===== config.mk =====
export PLATFORM = asap7
export DESIGN_NAME = axi_lite_write_regfile
export DESIGN_NICKNAME = d
export VERILOG_FILES = /design/src/rtl/axi_lite_write_regfile.sv
export SDC_FILE = /design/constraint.sdc
export NUM_CORES = 1
export LEC_CHECK = 0
export ABC_AREA = 1
export BUFFER_PORTS_ARGS = -buffer_cell BUFx3_ASAP7_75t_R
export CAP_MARGIN = 0
export CORE_MARGIN = 1.5
export CORE_UTILIZATION = 51
export CORNER = BC
export CTS_CLUSTER_DIAMETER = 5
export DETAILED_ROUTE_END_ITERATION = 6
export PLACE_DENSITY = 0.8
export SLEW_MARGIN = 20
export SYNTH_ARGS = -nofsm -noshare
export SYNTH_HDL_FRONTEND = slang
export SYNTH_SLANG_ARGS = --single-unit

===== constraint.sdc =====
# times in ps, capacitances in fF
create_clock -name aclk -period 200 [get_ports aclk]
set_clock_uncertainty 20 [all_clocks]
set_input_delay 30 -clock aclk [delete_from_list [all_inputs] [get_ports aclk]]
set_output_delay 30 -clock aclk [all_outputs]
set_load 0.5 [all_outputs]

===== src/rtl/axi_lite_write_regfile.sv =====
// AXI4-Lite write-channel slave driving a bank of NUM_REGS control registers.
// AW and W are accepted in any order (or together). Once both are held, the
// decoded word index is committed for one cycle, then the B response waits
// for BREADY before the next transaction can be accepted.
// Optional feature macro: AXIL_WR_STRB_EN (per-byte write strobes honoured).
module axi_lite_write_regfile #(
  parameter int ADDRESS_SIZE = 32,
  parameter int DATA_SIZE    = 32,
  parameter int NUM_REGS     = 8,
  parameter logic [DATA_SIZE-1:0] RESET_VALUE = {DATA_SIZE{1'b0}}
) (
  input  logic                          aclk,
  input  logic                          aresetn,
  input  logic [ADDRESS_SIZE-1:0]       write_address,
  input  logic                          write_address_valid,
  output logic                          write_address_ready,
  input  logic [DATA_SIZE-1:0]          write_data,
  input  logic [DATA_SIZE/8-1:0]        write_data_strobe,
  input  logic                          write_data_valid,
  output logic                          write_data_ready,
  output logic [1:0]                    write_response,
  output logic                          write_response_valid,
  input  logic                          write_response_ready,
  output logic [NUM_REGS*DATA_SIZE-1:0] register_data,
  output logic [NUM_REGS-1:0]           register_write_enable
);

  localparam int ADDR_LSB = $clog2(DATA_SIZE / 8);
  localparam int IDX_W    = (NUM_REGS > 1) ? $clog2(NUM_REGS) : 1;
  localparam int STRB_W   = DATA_SIZE / 8;
  localparam logic [IDX_W:0] NUM_REGS_W = (IDX_W + 1)'(NUM_REGS);

  localparam logic [1:0] RESP_OKAY   = 2'b00;
  localparam logic [1:0] RESP_SLVERR = 2'b10;

  typedef enum logic [1:0] {
    S_RESET = 2'd0,
    S_FETCH = 2'd1,
    S_WRITE = 2'd2,
    S_RESP  = 2'd3
  } state_t;

  state_t r_state;
  state_t w_next_state;

  logic                 r_awready;
  logic                 r_wready;
  logic                 r_bvalid;
  logic [1:0]           r_bresp;
  logic                 r_aw_got;
  logic                 r_w_got;
  logic [IDX_W-1:0]     r_idx;
  logic [DATA_SIZE-1:0] r_wdata;
  logic [DATA_SIZE-1:0] r_regs [NUM_REGS];
  logic [NUM_REGS-1:0]  r_wen;

`ifdef AXIL_WR_STRB_EN
  logic [STRB_W-1:0]    r_wstrb;

  // Byte-merge new data into the old word under the strobe mask.
  function automatic logic [DATA_SIZE-1:0] f_merge_bytes(
    input logic [DATA_SIZE-1:0] old_word,
    input logic [DATA_SIZE-1:0] new_word,
    input logic [STRB_W-1:0]    strb
  );
    logic [DATA_SIZE-1:0] merged;
    merged = old_word;
    for (int b = 0; b < STRB_W; b++) begin
      if (strb[b]) begin
        merged[8*b +: 8] = new_word[8*b +: 8];
      end else begin
        merged[8*b +: 8] = old_word[8*b +: 8];
      end
    end
    return merged;
  endfunction
`endif

  logic w_aw_hs;
  logic w_w_hs;
  logic w_b_hs;
  logic w_aw_done;
  logic w_w_done;
  logic w_idx_ok;
  logic w_awready_nxt;
  logic w_wready_nxt;
  logic w_bvalid_nxt;
  logic [1:0] w_bresp_nxt;
  logic w_commit;
  // Address bits outside the word index are aliased away on purpose.
  logic w_unused_bits;

  assign w_aw_hs   = write_address_valid & r_awready;
  assign w_w_hs    = write_data_valid & r_wready;
  assign w_b_hs    = (r_state == S_RESP) & r_bvalid & write_response_ready;
  assign w_aw_done = r_aw_got | w_aw_hs;
  assign w_w_done  = r_w_got | w_w_hs;
  assign w_idx_ok  = ({1'b0, r_idx} < NUM_REGS_W);
  assign w_unused_bits = ^{write_address, write_data_strobe};

  // State register.
  always_ff @(posedge aclk or negedge aresetn) begin
    if (!aresetn) begin
      r_state <= S_RESET;
    end else begin
      r_state <= w_next_state;
    end
  end

  // Next-state logic.
  always_comb begin
    w_next_state = r_state;
    case (r_state)
      S_RESET: w_next_state = S_FETCH;
      S_FETCH: begin
        if (w_aw_done && w_w_done) begin
          w_next_state = S_WRITE;
        end else begin
          w_next_state = S_FETCH;
        end
      end
      S_WRITE: w_next_state = S_RESP;
      S_RESP: begin
        if (w_b_hs) begin
          w_next_state = S_FETCH;
        end else begin
          w_next_state = S_RESP;
        end
      end
      default: w_next_state = S_RESET;
    endcase
  end

  // Output logic: next values of the handshake/response registers and commit strobe.
  always_comb begin
    w_awready_nxt = r_awready;
    w_wready_nxt  = r_wready;
    w_bvalid_nxt  = r_bvalid;
    w_bresp_nxt   = r_bresp;
    w_commit      = 1'b0;
    case (r_state)
      S_RESET: begin
        w_awready_nxt = 1'b1;
        w_wready_nxt  = 1'b1;
      end
      S_FETCH: begin
        if (w_aw_hs) begin
          w_awready_nxt = 1'b0;
        end else begin
          w_awready_nxt = r_awready;
        end
        if (w_w_hs) begin
          w_wready_nxt = 1'b0;
        end else begin
          w_wready_nxt = r_wready;
        end
      end
      S_WRITE: begin
        w_bvalid_nxt = 1'b1;
        w_commit     = w_idx_ok;
        if (w_idx_ok) begin
          w_bresp_nxt = RESP_OKAY;
        end else begin
          w_bresp_nxt = RESP_SLVERR;
        end
      end
      S_RESP: begin
        if (w_b_hs) begin
          w_bvalid_nxt  = 1'b0;
          w_awready_nxt = 1'b1;
          w_wready_nxt  = 1'b1;
        end else begin
          w_bvalid_nxt  = r_bvalid;
        end
      end
      default: begin
        w_awready_nxt = 1'b0;
        w_wready_nxt  = 1'b0;
        w_bvalid_nxt  = 1'b0;
      end
    endcase
  end

  // Registered handshake and response outputs.
  always_ff @(posedge aclk or negedge aresetn) begin
    if (!aresetn) begin
      r_awready <= 1'b0;
      r_wready  <= 1'b0;
      r_bvalid  <= 1'b0;
      r_bresp   <= 2'b00;
    end else begin
      r_awready <= w_awready_nxt;
      r_wready  <= w_wready_nxt;
      r_bvalid  <= w_bvalid_nxt;
      r_bresp   <= w_bresp_nxt;
    end
  end

  // Capture AW/W payloads and remember which channels are already held.
  always_ff @(posedge aclk or negedge aresetn) begin
    if (!aresetn) begin
      r_aw_got <= 1'b0;
      r_w_got  <= 1'b0;
      r_idx    <= {IDX_W{1'b0}};
      r_wdata  <= {DATA_SIZE{1'b0}};
`ifdef AXIL_WR_STRB_EN
      r_wstrb  <= {STRB_W{1'b0}};
`endif
    end else if (r_state == S_FETCH) begin
      if (w_aw_hs) begin
        r_aw_got <= 1'b1;
        r_idx    <= write_address[ADDR_LSB +: IDX_W];
      end
      if (w_w_hs) begin
        r_w_got  <= 1'b1;
        r_wdata  <= write_data;
`ifdef AXIL_WR_STRB_EN
        r_wstrb  <= write_data_strobe;
`endif
      end
    end else if (w_b_hs) begin
      r_aw_got <= 1'b0;
      r_w_got  <= 1'b0;
    end
  end

  // Register bank update and one-cycle write-enable pulse on commit.
  always_ff @(posedge aclk or negedge aresetn) begin
    if (!aresetn) begin
      for (int k = 0; k < NUM_REGS; k++) begin
        r_regs[k] <= RESET_VALUE;
      end
      r_wen <= {NUM_REGS{1'b0}};
    end else begin
      for (int k = 0; k < NUM_REGS; k++) begin
        r_wen[k] <= w_commit && (r_idx == IDX_W'(k));
        if (w_commit && (r_idx == IDX_W'(k))) begin
`ifdef AXIL_WR_STRB_EN
          r_regs[k] <= f_merge_bytes(r_regs[k], r_wdata, r_wstrb);
`else
          r_regs[k] <= r_wdata;
`endif
        end
      end
    end
  end

  for (genvar g = 0; g < NUM_REGS; g++) begin : g_flat
    assign register_data[g*DATA_SIZE +: DATA_SIZE] = r_regs[g];
  end

  assign write_address_ready   = r_awready;
  assign write_data_ready      = r_wready;
  assign write_response_valid  = r_bvalid;
  assign write_response        = r_bresp;
  assign register_write_enable = r_wen;

endmodule

==> results.tsv, run 1 <==
stage	metric	value	unit
status	outcome	finished, violations left	
status	violated checks	negative setup slack	
sta	final worst setup slack	-5.46	ps
logic_synthesis	Ys Warns	1	
routing	Initial DRC Count	273	
sta	unrepaired setup endpoints after global routing	true	
place	I/O Buffers	306	
cts	Clock Path Buffers	3	
logic_synthesis	Gate Count Post-Synth	1517	
sta	fin crit share	1.03	
setup_path	slowest CP cell	DFFASRHQNx1	
logic_synthesis	top cell type's share of synthesized area	0.505	
routing	Via density	6.66	
sta	Slew Limit Fails	0	
pwr	worst IR drop on VDD	0.0156	V
routing	vias after detailed routing	18400	
routing	Final ANT Viol Nets	0	
floorplanning	die height	24.2	um
setup_path	crit-path cells	INVx2, BUFx3, NOR2x2, INVx3, BUFx10, NOR3x1, NOR2x1	
sta	max_slew headroom	0.509	
routing	mean routed wirelength per cell	2.35	um
sta	worst hold slack	3.11	ps
floorplanning	IO Count	342	
setup_path	critical path's largest stage delay	51	ps
logic_synthesis	Synth top cells by count	310 x INVx1, 306 x DFFASRHQNx1, 263 x OAI21x1	
cts	Clock transition at path regs	11	ps
cts	cts bufs inserted	45	
setup_path	CP Class	reg -> reg	
hold_path	Min-Delay Path Class	in -> async	
floorplanning	CORE AREA	446	um2
final_layout	# nets final	2644	
logic_synthesis	FF+latch count, synth	306	
setup_path	Startpoint Class	flip-flop	
routing	Post-Route WL	6.50	mm
place	gp weighted congestion	0.589	
final_layout	area growth from synthesis to layout	44.2	%
floorplanning	Die X	24.2	um
grt	vias in the first global route	16100	
sta	Slew @ Worst Pin	157	ps
routing	drt drc	0	
setup_path	Critical Path AT	245	ps
sta	Tmin final	205	ps
place	DP HPWL	4.40	mm
grt	Total GRT Usage	0.122	
final_layout	cell area after layout	331	um2
grt	Remaining Overflow, GRT	0	
pwr	power density over the cells	43600	nW/um2
setup_path	crit end category	flip-flop	
logic_synthesis	Distinct cells, synth	20	
floorplanning	Placement Rows	78	
floorplanning	Die ar.	587	um2
logic_synthesis	synth top area cells	DFFASRHQNx1 50%, OAI21x1 13%, NOR3x1 9.1%	
sta	Final TNS setup	-50.9	ps
sta	Max Fclk	4.87	GHz
setup_path	Worst EP required	239	ps
logic_synthesis	Syn Std Cell Area	230	um2
cts	CTS sink cnt	306	
cts	TritonCTS clock tree	done	
cts	Root Buffer	BUFx4	
routing	drt first pass iters	4	
pwr	Leakage	173	nW
grt	first-pass GRT wire length	9.19	mm
final_layout	Inserted Diodes	0	
pwr	Tot Pwr	14.4	mW
cts	H-tree depth	2	
logic_synthesis	Synth async-reset ratio	1.00	
logic_synthesis	Top FF cell, synth	DFFASRHQNx1	
final_layout	layout cell share with drive strength beyond 1	0.438	
grt	pin count of the biggest net entering global routing	49	
logic_synthesis	syn avg cell area	0.151	um2
setup_path	Critical path origin	r_idx[0]$_DFFE_PN0P_	
place	Placed Area	282	um2
sta	final setup fails	39	
setup_path	crit path max fanout	19	
run	Max-Cap Viols	0	
setup_path	FF-to-FF path depth	7	
floorplanning	Initial Util	0.515	
logic_synthesis	cell taking the most area after synthesis	DFFASRHQNx1	
logic_synthesis	dominant cell by count in the synthesized netlist	INVx1	
sta	Hold Fails Final Rpt	0	
setup_path	R2R setup slack	-5	ps
logic_synthesis	sequential share of the synthesized area	0.505	
cts	Clock Latency Late Sink	77	ps
setup_path	RR Endpoint	register_data[90]$_DFFE_PN0P_	
setup_path	reg2reg start	r_idx[0]$_DFFE_PN0P_	
## flip-flops by register name (all words and copies together), names as in the netlist
signal,count
r_state,2
r_idx,3
write_address_ready,1
write_data_ready,1
register_write_enable,8
register_data,256
r_aw_got,1
r_w_got,1
write_response_valid,1
r_wdata,32
## where the power goes
group	internal [mW]	total [mW]	switching [mW]	leakage, nW
logic	3.54	7.82	4.28	129
clock network	1.56	2.53	0.973	11.2
registers	3.55	4.09	0.538	33.5
total	8.65	14.4	5.79	173
## layout make-up
| cell class | instances | area, um2 |
|---|---|---|
| flip-flops and latches | 306 | 116 |
| well taps | 156 | 4.55 |
| multi-input cells | 754 | 89.4 |
| clock buffers | 69 | 11.7 |
| repair buffers | 839 | 78.0 |
| fillers | 1770 | 115 |
| tie cells | 308 | 13.5 |
| clock inverters | 13 | 1.17 |
| inverters | 317 | 16.8 |
## worst max path at each step
stage / end / cells after the start
CTS: write_response_valid / 2
detailed placement: register_data[127]$_DFFE_PN0P_ / 7
finish: register_data[90]$_DFFE_PN0P_ / 7
floorplan: register_data[10]$_DFFE_PN0P_ / 7
global placement: register_data[127]$_DFFE_PN0P_ / 7
global route: register_data[92]$_DFFE_PN0P_ / 7
## placed cells by master, fill, tap and decap left out, types with 7 or more instances in the layout
| cell type | Yosys | final |
|---|---|---|
| BUFx3 | 48 | 562 |
| DFFASRHQNx1 | 306 | 306 |
| TIEHIx1 | 1 | 306 |
| OAI21x1 | 263 | 263 |
| BUFx2 | 79 | 205 |
| INVx2 | 7 | 195 |
| NOR2x1 | 175 | 173 |
| AOI21x1 | 164 | 164 |
| NOR3x1 | 130 | 124 |
| INVx1 | 310 | 118 |
| BUFx6f | 3 | 49 |
| BUFx8 | 0 | 47 |
| BUFx12f | 0 | 20 |
| BUFx12 | 0 | 11 |
| NAND2x2 | 5 | 8 |
| INVx3 | 0 | 7 |
| NAND2x1 | 10 | 7 |
## cell families (layout without fill, tap and decap cells)
kind of cell,Yosys count,after routing,share of synthesized area
AO/OA/AOI/OAI,428,428,0.217
buffers and inverters,455,1238,0.110
flip-flops,306,306,0.505
other,2,308,0.000381
AND/OR/NAND/NOR,326,326,0.167
## metal layers
layer / global-route usage / vias up / routed length, um
M1: - / 6479 / -
M2: 0.287 / 9992 / 2070
M3: 0.249 / 1647 / 3220
M4: 0.0388 / 265 / 962
M5: 0.0272 / 0 / 254
M6: 0 / 0 / 0
M7: 0 / - / 0
## metrics by stage
| stage | cells | util | worst slack (ps) |
|---|---|---|---|
| after CTS | 2595 | 0.695 | -1.55 |
| after global routing | 2762 | 0.743 | -9.38 |
| final | 2762 | 0.743 | -5.46 |
| after global placement | 2309 | 0.632 | 1.67 |
| after floorplan | 1823 | - | -2.62 |
| after detailed placement | 2309 | 0.632 | -1.59 |
## worst max-delay path: cells and delay by family (launching register included)
kind,cells,cell delay [ps]
buffers and inverters,4,55
flip-flops,1,51
AND/OR/NAND/NOR,3,44
## timing repair
action / 4_1_cts / 5_1_grt
hold endpoints to repair: 348 / 2
resized for setup: 18 / 242
gates cloned: 0 / 2
pin swaps: 1 / 12
hold buffers: 197 / 2
setup endpoints to repair: 137 / 441
setup buffers: 7 / 163
(Power assumes the default switching activity.)
==> run 2, diff against run 1 <==
--- a/config.mk
+++ b/config.mk
@@ -9,11 +9,12 @@
 export BUFFER_PORTS_ARGS = -buffer_cell BUFx3_ASAP7_75t_R
 export CAP_MARGIN = 0
 export CORE_MARGIN = 1.5
-export CORE_UTILIZATION = 51
+export CORE_UTILIZATION = 52
 export CORNER = BC
+export CTS_BUF_LIST = BUFx2_ASAP7_75t_R
 export CTS_CLUSTER_DIAMETER = 5
 export DETAILED_ROUTE_END_ITERATION = 6
-export PLACE_DENSITY = 0.8
+export PLACE_DENSITY = 0.82
 export SLEW_MARGIN = 20
 export SYNTH_ARGS = -nofsm -noshare
 export SYNTH_HDL_FRONTEND = slang
==> results.tsv, run 2 (synthesis gave the netlist of run 1 again) <==
stage	metric	value	unit	change
setup_path	reg2reg start	r_state[1]$_DFF_PN0_		
cts	H-tree depth	2		unchanged
place	Place WS	-1.25	ps	+0.335 ps
grt	pin count of the biggest net entering global routing	53		+8.2%
setup_path	R2R setup slack	-20	ps	-14 ps
floorplanning	Die X	24.0	um	-0.85%
setup_path	crit path max fanout	8		-11
cts	cts bufs inserted	52		+16%
pwr	worst IR drop on VDD	0.0149	V	-5.0%
place	DP HPWL	4.39	mm	-0.35%
routing	vias after detailed routing	20100		+9.5%
cts	Clock Path Buffers	3		unchanged
sta	final worst setup slack	-19.8	ps	-14.4 ps
routing	routed length on M4	1.16	mm	+21%
floorplanning	Initial Util	0.526		+0.0107
floorplanning	die height	24.0	um	-0.85%
final_layout	layout cell share with drive strength beyond 1	0.493		+0.0548
routing	DR WL M3	3.88	mm	+21%
final_layout	max reg flops	256		unchanged
routing	drt drc	0		unchanged
setup_path	FF-to-FF path depth	8		+1
routing	drt first pass iters	4		unchanged
pwr	Leakage	195	nW	+12%
cts	CTS sink cnt	306		unchanged
status	outcome	finished, violations left		
floorplanning	Die ar.	577	um2	-1.7%
sta	Tmin final	220	ps	+14.4 ps
grt	Remaining Overflow, GRT	0		unchanged
grt	Total GRT Usage	0.132		+0.00956
floorplanning	Placement Rows	77		-1.3%
final_layout	area growth from synthesis to layout	53.6	%	
run	Max-Cap Viols	0		unchanged
final_layout	Inserted Diodes	0		unchanged
final_layout	Fillers	1492		-16%
pwr	power density over the cells	40500	nW/um2	-7.1%
sta	fin crit share	1.10		+0.0719
hold_path	Min-Delay Path Class	in -> reg		
sta	Slew Limit Fails	0		unchanged
status	violated checks	negative setup slack		
grt	vias in the first global route	17100		+6.2%
sta	Slew @ Worst Pin	182	ps	+24.8 ps
setup_path	crit end category	flip-flop		
setup_path	Critical path origin	r_state[1]$_DFF_PN0_		
sta	unrepaired setup endpoints after global routing	true		
sta	Max Fclk	4.55	GHz	-6.5%
setup_path	Worst EP required	241	ps	about the same
final_layout	Final Util	0.808		+0.0649
grt	first-pass GRT wire length	9.78	mm	+6.4%
routing	Via density	6.80		+2.1%
routing	wl on M2	2.17	mm	+4.9%
routing	Initial DRC Count	330		+21%
cts	Root Buffer	BUFx2		
cts	Clock transition at path regs	19	ps	+7 ps
sta	Hold Fails Final Rpt	0		unchanged
pwr	Tot Pwr	14.3	mW	-1.0%
place	gp weighted congestion	0.570		-3.2%
setup_path	Critical Path AT	260	ps	+16 ps
sta	final setup fails	269		+590%
routing	mean routed wirelength per cell	2.52	um	+7.2%
final_layout	# nets final	2863		+8.3%
hold_path	hold depth	9		
floorplanning	CORE AREA	437	um2	-2.0%
hold_path	Hold EP	write_address_ready$_DFFE_PN0P_		
floorplanning	IO Count	342		unchanged
setup_path	CP Class	reg -> reg		
final_layout	most frequent cells in the layout	693 x BUFx3, 306 x DFFASRHQNx1, 306 x TIEHIx1		
routing	Final ANT Viol Nets	0		unchanged
cts	TritonCTS clock tree	done		
sta	max_slew headroom	0.432		-0.0774
setup_path	Startpoint Class	flip-flop		
routing	Post-Route WL	7.48	mm	+15%
cts	Clock Latency Late Sink	79	ps	+2 ps
place	I/O Buffers	306		unchanged
hold_path	launch point of the worst hold path	write_address_valid		
setup_path	RR Endpoint	register_write_enable[2]$_DFF_PN0_		
final_layout	commonest non-fill, non-tap cell in the layout	BUFx3		
## run 2: cell count changes in the layout (fill, tap and decap cells not counted), moves of 5 or more
| cell | change |
|---|---|
| BUFx2 | +91 |
| BUFx3 | +131 |
| NOR3x1 | -49 |
| BUFx8 | -47 |
| INVx2 | -5 |
| INVx1 | +12 |
| INVx5 | -5 |
| BUFx6f | +30 |
| BUFx4 | -5 |
| BUFx12f | +19 |
| NOR3x2 | +49 |
| BUFx12 | -11 |
## run 2: timing repair
action	4_1_cts	5_1_grt
cloned	9	19
setup buffers	155	184
endpoints found under the setup margin	429	511
hold endpoints to repair	348	2
hold buffers	232	1
pin swaps	15	43
gates resized for setup	179	222
## run 2: layer usage
metal / part of all wire / up-vias / track usage
M4: 0.16 / 280 / 0.0466
M3: 0.52 / 2063 / 0.273
M2: 0.29 / 10900 / 0.297
M6: 0.00013 / 0 / 0
M1: - / 6851 / -
M5: 0.035 / 2 / 0.0301
M7: 0 / - / 0
## run 2: how the worst max path moves through the flow
stage,to,slack (ps),cells after the start
4_1_cts,write_data_ready,-13,3
3_5_place_dp,register_data[120]$_DFFE_PN0P_,-1,6
3_3_place_gp,register_data[119]$_DFFE_PN0P_,2,7
6_report,register_write_enable[2]$_DFF_PN0_,-20,8
5_1_grt,write_data_ready,-21,3
2_1_floorplan,register_data[10]$_DFFE_PN0P_,-3,7
## run 2: area by class of cell
cell class	instances	area, um2	area share
clock buffers	63	4.59	0.0130
clock inverters	8	0.481	0.00136
repair buffers	1051	101	0.286
flip-flops and latches	306	116	0.329
multi-input cells	754	96.2	0.273
inverters	317	16.7	0.0474
well taps	154	4.49	0.0127
tie cells	308	13.5	0.0382
## run 2: per-stage QoR
step	std cells	hold slack (ps)	setup TNS, ps	instance area (um2)
2_1_floorplan	1823	-6.90	-235	244
3_3_place_gp	2292	7.09	0	281
3_5_place_dp	2292	6.33	-6.75	281
4_1_cts	2759	3.85	-68.2	321
5_1_grt	2961	4.85	-4244	353
6_report	2961	13.5	-1496	353
## run 2: power by group
group          internal (mW)  switching, mW
sequential              3.53          0.544
combinational           4.19           4.76
clock                  0.425          0.834
total                   8.14           6.14
## run 2: critical path, stage by stage (launching register included)
cell and delay, ps:
DFFASRHQNx1 45, BUFx3 19, NOR2x2 14, NAND2x2 12, BUFx6f 19, BUFx6f 16
BUFx12f 14, BUFx12f 19, NOR2x1 8
==> run 3, diff against run 2 <==
--- a/config.mk
+++ b/config.mk
@@ -9,12 +9,12 @@
 export BUFFER_PORTS_ARGS = -buffer_cell BUFx3_ASAP7_75t_R
 export CAP_MARGIN = 0
 export CORE_MARGIN = 1.5
-export CORE_UTILIZATION = 52
+export CORE_UTILIZATION = 30
 export CORNER = BC
 export CTS_BUF_LIST = BUFx2_ASAP7_75t_R
 export CTS_CLUSTER_DIAMETER = 5
 export DETAILED_ROUTE_END_ITERATION = 6
-export PLACE_DENSITY = 0.82
+export PLACE_DENSITY = 0.52
 export SLEW_MARGIN = 20
 export SYNTH_ARGS = -nofsm -noshare
 export SYNTH_HDL_FRONTEND = slang
==> constraint.sdc (replaced) <==
# times in ps, capacitances in fF
create_clock -name aclk -period 260 [get_ports aclk]
set_clock_uncertainty 20 [all_clocks]
set_input_delay 39 -clock aclk [delete_from_list [all_inputs] [get_ports aclk]]
set_output_delay 39 -clock aclk [all_outputs]
set_load 0.5 [all_outputs]
==> results.tsv, run 3 (synthesis gave the netlist of run 1 again) <==
stage	metric	value	unit	change
sta	Hold Fails Final Rpt	0		unchanged
setup_path	Critical path origin	r_idx[1]$_DFFE_PN0P_		
final_layout	area growth from synthesis to layout	29.9	%	
final_layout	area occupied by multi-input gates	88.5	um2	-7.9%
setup_path	RR Endpoint	register_data[9]$_DFFE_PN0P_		
setup_path	R2R setup slack	14	ps	+34 ps
sta	Final TNS setup	0	ps	+1496 ps
setup_path	crit end category	flip-flop		
pwr	worst IR drop on VDD	0.00691	V	-54%
final_layout	Cell Count, Final, Fillers Out	2639		-11%
pwr	Tot Pwr	9.15	mW	-36%
final_layout	commonest non-fill, non-tap cell in the layout	BUFx3		
floorplanning	IO Count	342		unchanged
final_layout	Inserted Diodes	0		unchanged
place	gp weighted congestion	0.549		-3.8%
grt	Remaining Overflow, GRT	0		unchanged
setup_path	Worst EP required	302	ps	+61 ps
cts	Clock Path Buffers	3		unchanged
grt	vias in the first global route	15700		-8.1%
run	Max-Cap Viols	0		unchanged
setup_path	Startpoint Class	flip-flop		
cts	cts bufs inserted	67		+29%
grt	pin count of the biggest net entering global routing	49		-7.5%
floorplanning	die height	30.7	um	+28%
cts	CTS sink cnt	306		unchanged
routing	vias after detailed routing	17000		-16%
place	I/O Buffers	306		unchanged
routing	drt drc	0		unchanged
status	outcome	complete, no violations		
hold_path	Min-Delay Path Class	in -> reg		
sta	Tmin final	246	ps	+26.4 ps
place	Placed Area	275	um2	-1.9%
cts	Root Buffer	BUFx2		
setup_path	reg2reg start	r_idx[1]$_DFFE_PN0P_		
cts	H-tree depth	3		+1
place	placed cells	2319		+1.2%
grt	first-pass GRT wire length	9.80	mm	+0.24%
floorplanning	Initial Util	0.302		-0.224
grt	Total GRT Usage	0.0849		-0.0472
sta	unrepaired setup endpoints after global routing	false		
final_layout	Fillers	3849		+160%
sta	final worst setup slack	13.7	ps	+33.6 ps
floorplanning	Placement Rows	102		+32%
final_layout	max reg flops	256		unchanged
setup_path	Critical Path AT	288	ps	+27 ps
sta	max_slew headroom	0.458		+0.0259
routing	Final ANT Viol Nets	0		unchanged
routing	drt first pass iters	4		unchanged
setup_path	CP endpoint	register_data[9]$_DFFE_PN0P_		
cts	Clock Latency Late Sink	77	ps	-2 ps
sta	final setup fails	0		-100%
sta	Max Fclk	4.06	GHz	-11%
sta	fin crit share	0.947		-0.152
setup_path	FF-to-FF path depth	5		-3
cts	Post-CTS Resized	0		-100%
place	DP HPWL	4.76	mm	+8.4%
sta	Slew Limit Fails	0		unchanged
final_layout	most frequent cells in the layout	348 x BUFx3, 310 x INVx1, 306 x DFFASRHQNx1, 306 x TIEHIx1, 295 x BUFx2		
sta	Slew @ Worst Pin	173	ps	-8.30 ps
cts	Clock transition at path regs	18	ps	about the same
setup_path	crit path max fanout	31		+23
routing	Post-Route WL	6.64	mm	-11%
pwr	Leakage	132	nW	-32%
routing	Initial DRC Count	237		-28%
setup_path	CP Class	reg -> reg		
floorplanning	CORE AREA	761	um2	+74%
cts	TritonCTS clock tree	done		
final_layout	area occupied by registers	116	um2	unchanged
routing	Via density	6.44		-5.3%
floorplanning	Die X	30.7	um	+28%
routing	mean routed wirelength per cell	2.52	um	-0.33%
pwr	power density over the cells	30700	nW/um2	-24%
place	Place WS	22.4	ps	+23.6 ps
final_layout	# nets final	2415		-16%
final_layout	cell area after layout	298	um2	-15%
floorplanning	Die ar.	941	um2	+63%
final_layout	layout cell share with drive strength beyond 1	0.302		-0.191
## run 3: cell count changes in the layout (fill, tap and decap cells not counted), sizes merged
cell,delta
BUF,-440
INV,+16
## run 3: how the worst min path moves through the flow
stage          slack (ps)                       startpoint  cells after the start                               to
2_1_floorplan           2                          aresetn                      0             r_aw_got$_DFFE_PN0P_
5_1_grt              0.04                   write_data[18]                      8          r_wdata[18]$_DFFE_PN0P_
3_3_place_gp           22  write_address_ready$_DFFE_PN0P_                      1  write_address_ready$_DFFE_PN0P_
6_report               11                   write_data[19]                      8          r_wdata[19]$_DFFE_PN0P_
4_1_cts              0.03                   write_data[27]                      8          r_wdata[27]$_DFFE_PN0P_
3_5_place_dp           23  write_address_ready$_DFFE_PN0P_                      1  write_address_ready$_DFFE_PN0P_
## run 3: metrics by stage
stage / hold WS (ps) / util
floorplan: 2.10 / -
global placement: 22.2 / 0.361
detailed placement: 22.7 / 0.361
CTS: 0.0335 / 0.391
global route: 0.0408 / 0.392
finish: 11.1 / 0.392
## run 3: layer usage
metal | global-route usage | wire length [um] | part of all wire | up-vias
M5 | 0.0205 | 212 | 0.032 | 0
M1 | - | - | - | 6033
M3 | 0.162 | 3090 | 0.46 | 927
M4 | 0.0302 | 587 | 0.088 | 257
M7 | 0 | 0 | 0 | -
M6 | 0 | 0 | 0 | 0
M2 | 0.204 | 2750 | 0.41 | 9773
## run 3: worst max-delay path: stages, from the launching register on
cell	delay (ps)
DFFASRHQNx1	63
AND2x2	31
INVx2	14
BUFx6f	21
NOR3x1	32
NOR2x1	11
## run 3: final cells by class
cell class              instances  area share
flip-flops and latches        306       0.389
multi-input cells             754       0.297
repair buffers                588       0.171
inverters                     317      0.0469
tie cells                     308      0.0452
well taps                     256      0.0250
clock buffers                  86      0.0210
clock inverters                24     0.00513
## run 3: timing repair
action,4_1_cts,5_1_grt
hold endpoints to repair,329,9
setup buffers,0,1
endpoints found under the setup margin,0,20
hold buffers,200,9
## run 3: power breakdown
group          switching [mW]  internal, mW
combinational            2.84          1.90
clock                   0.735         0.464
sequential              0.486          2.72
total                    4.06          5.08
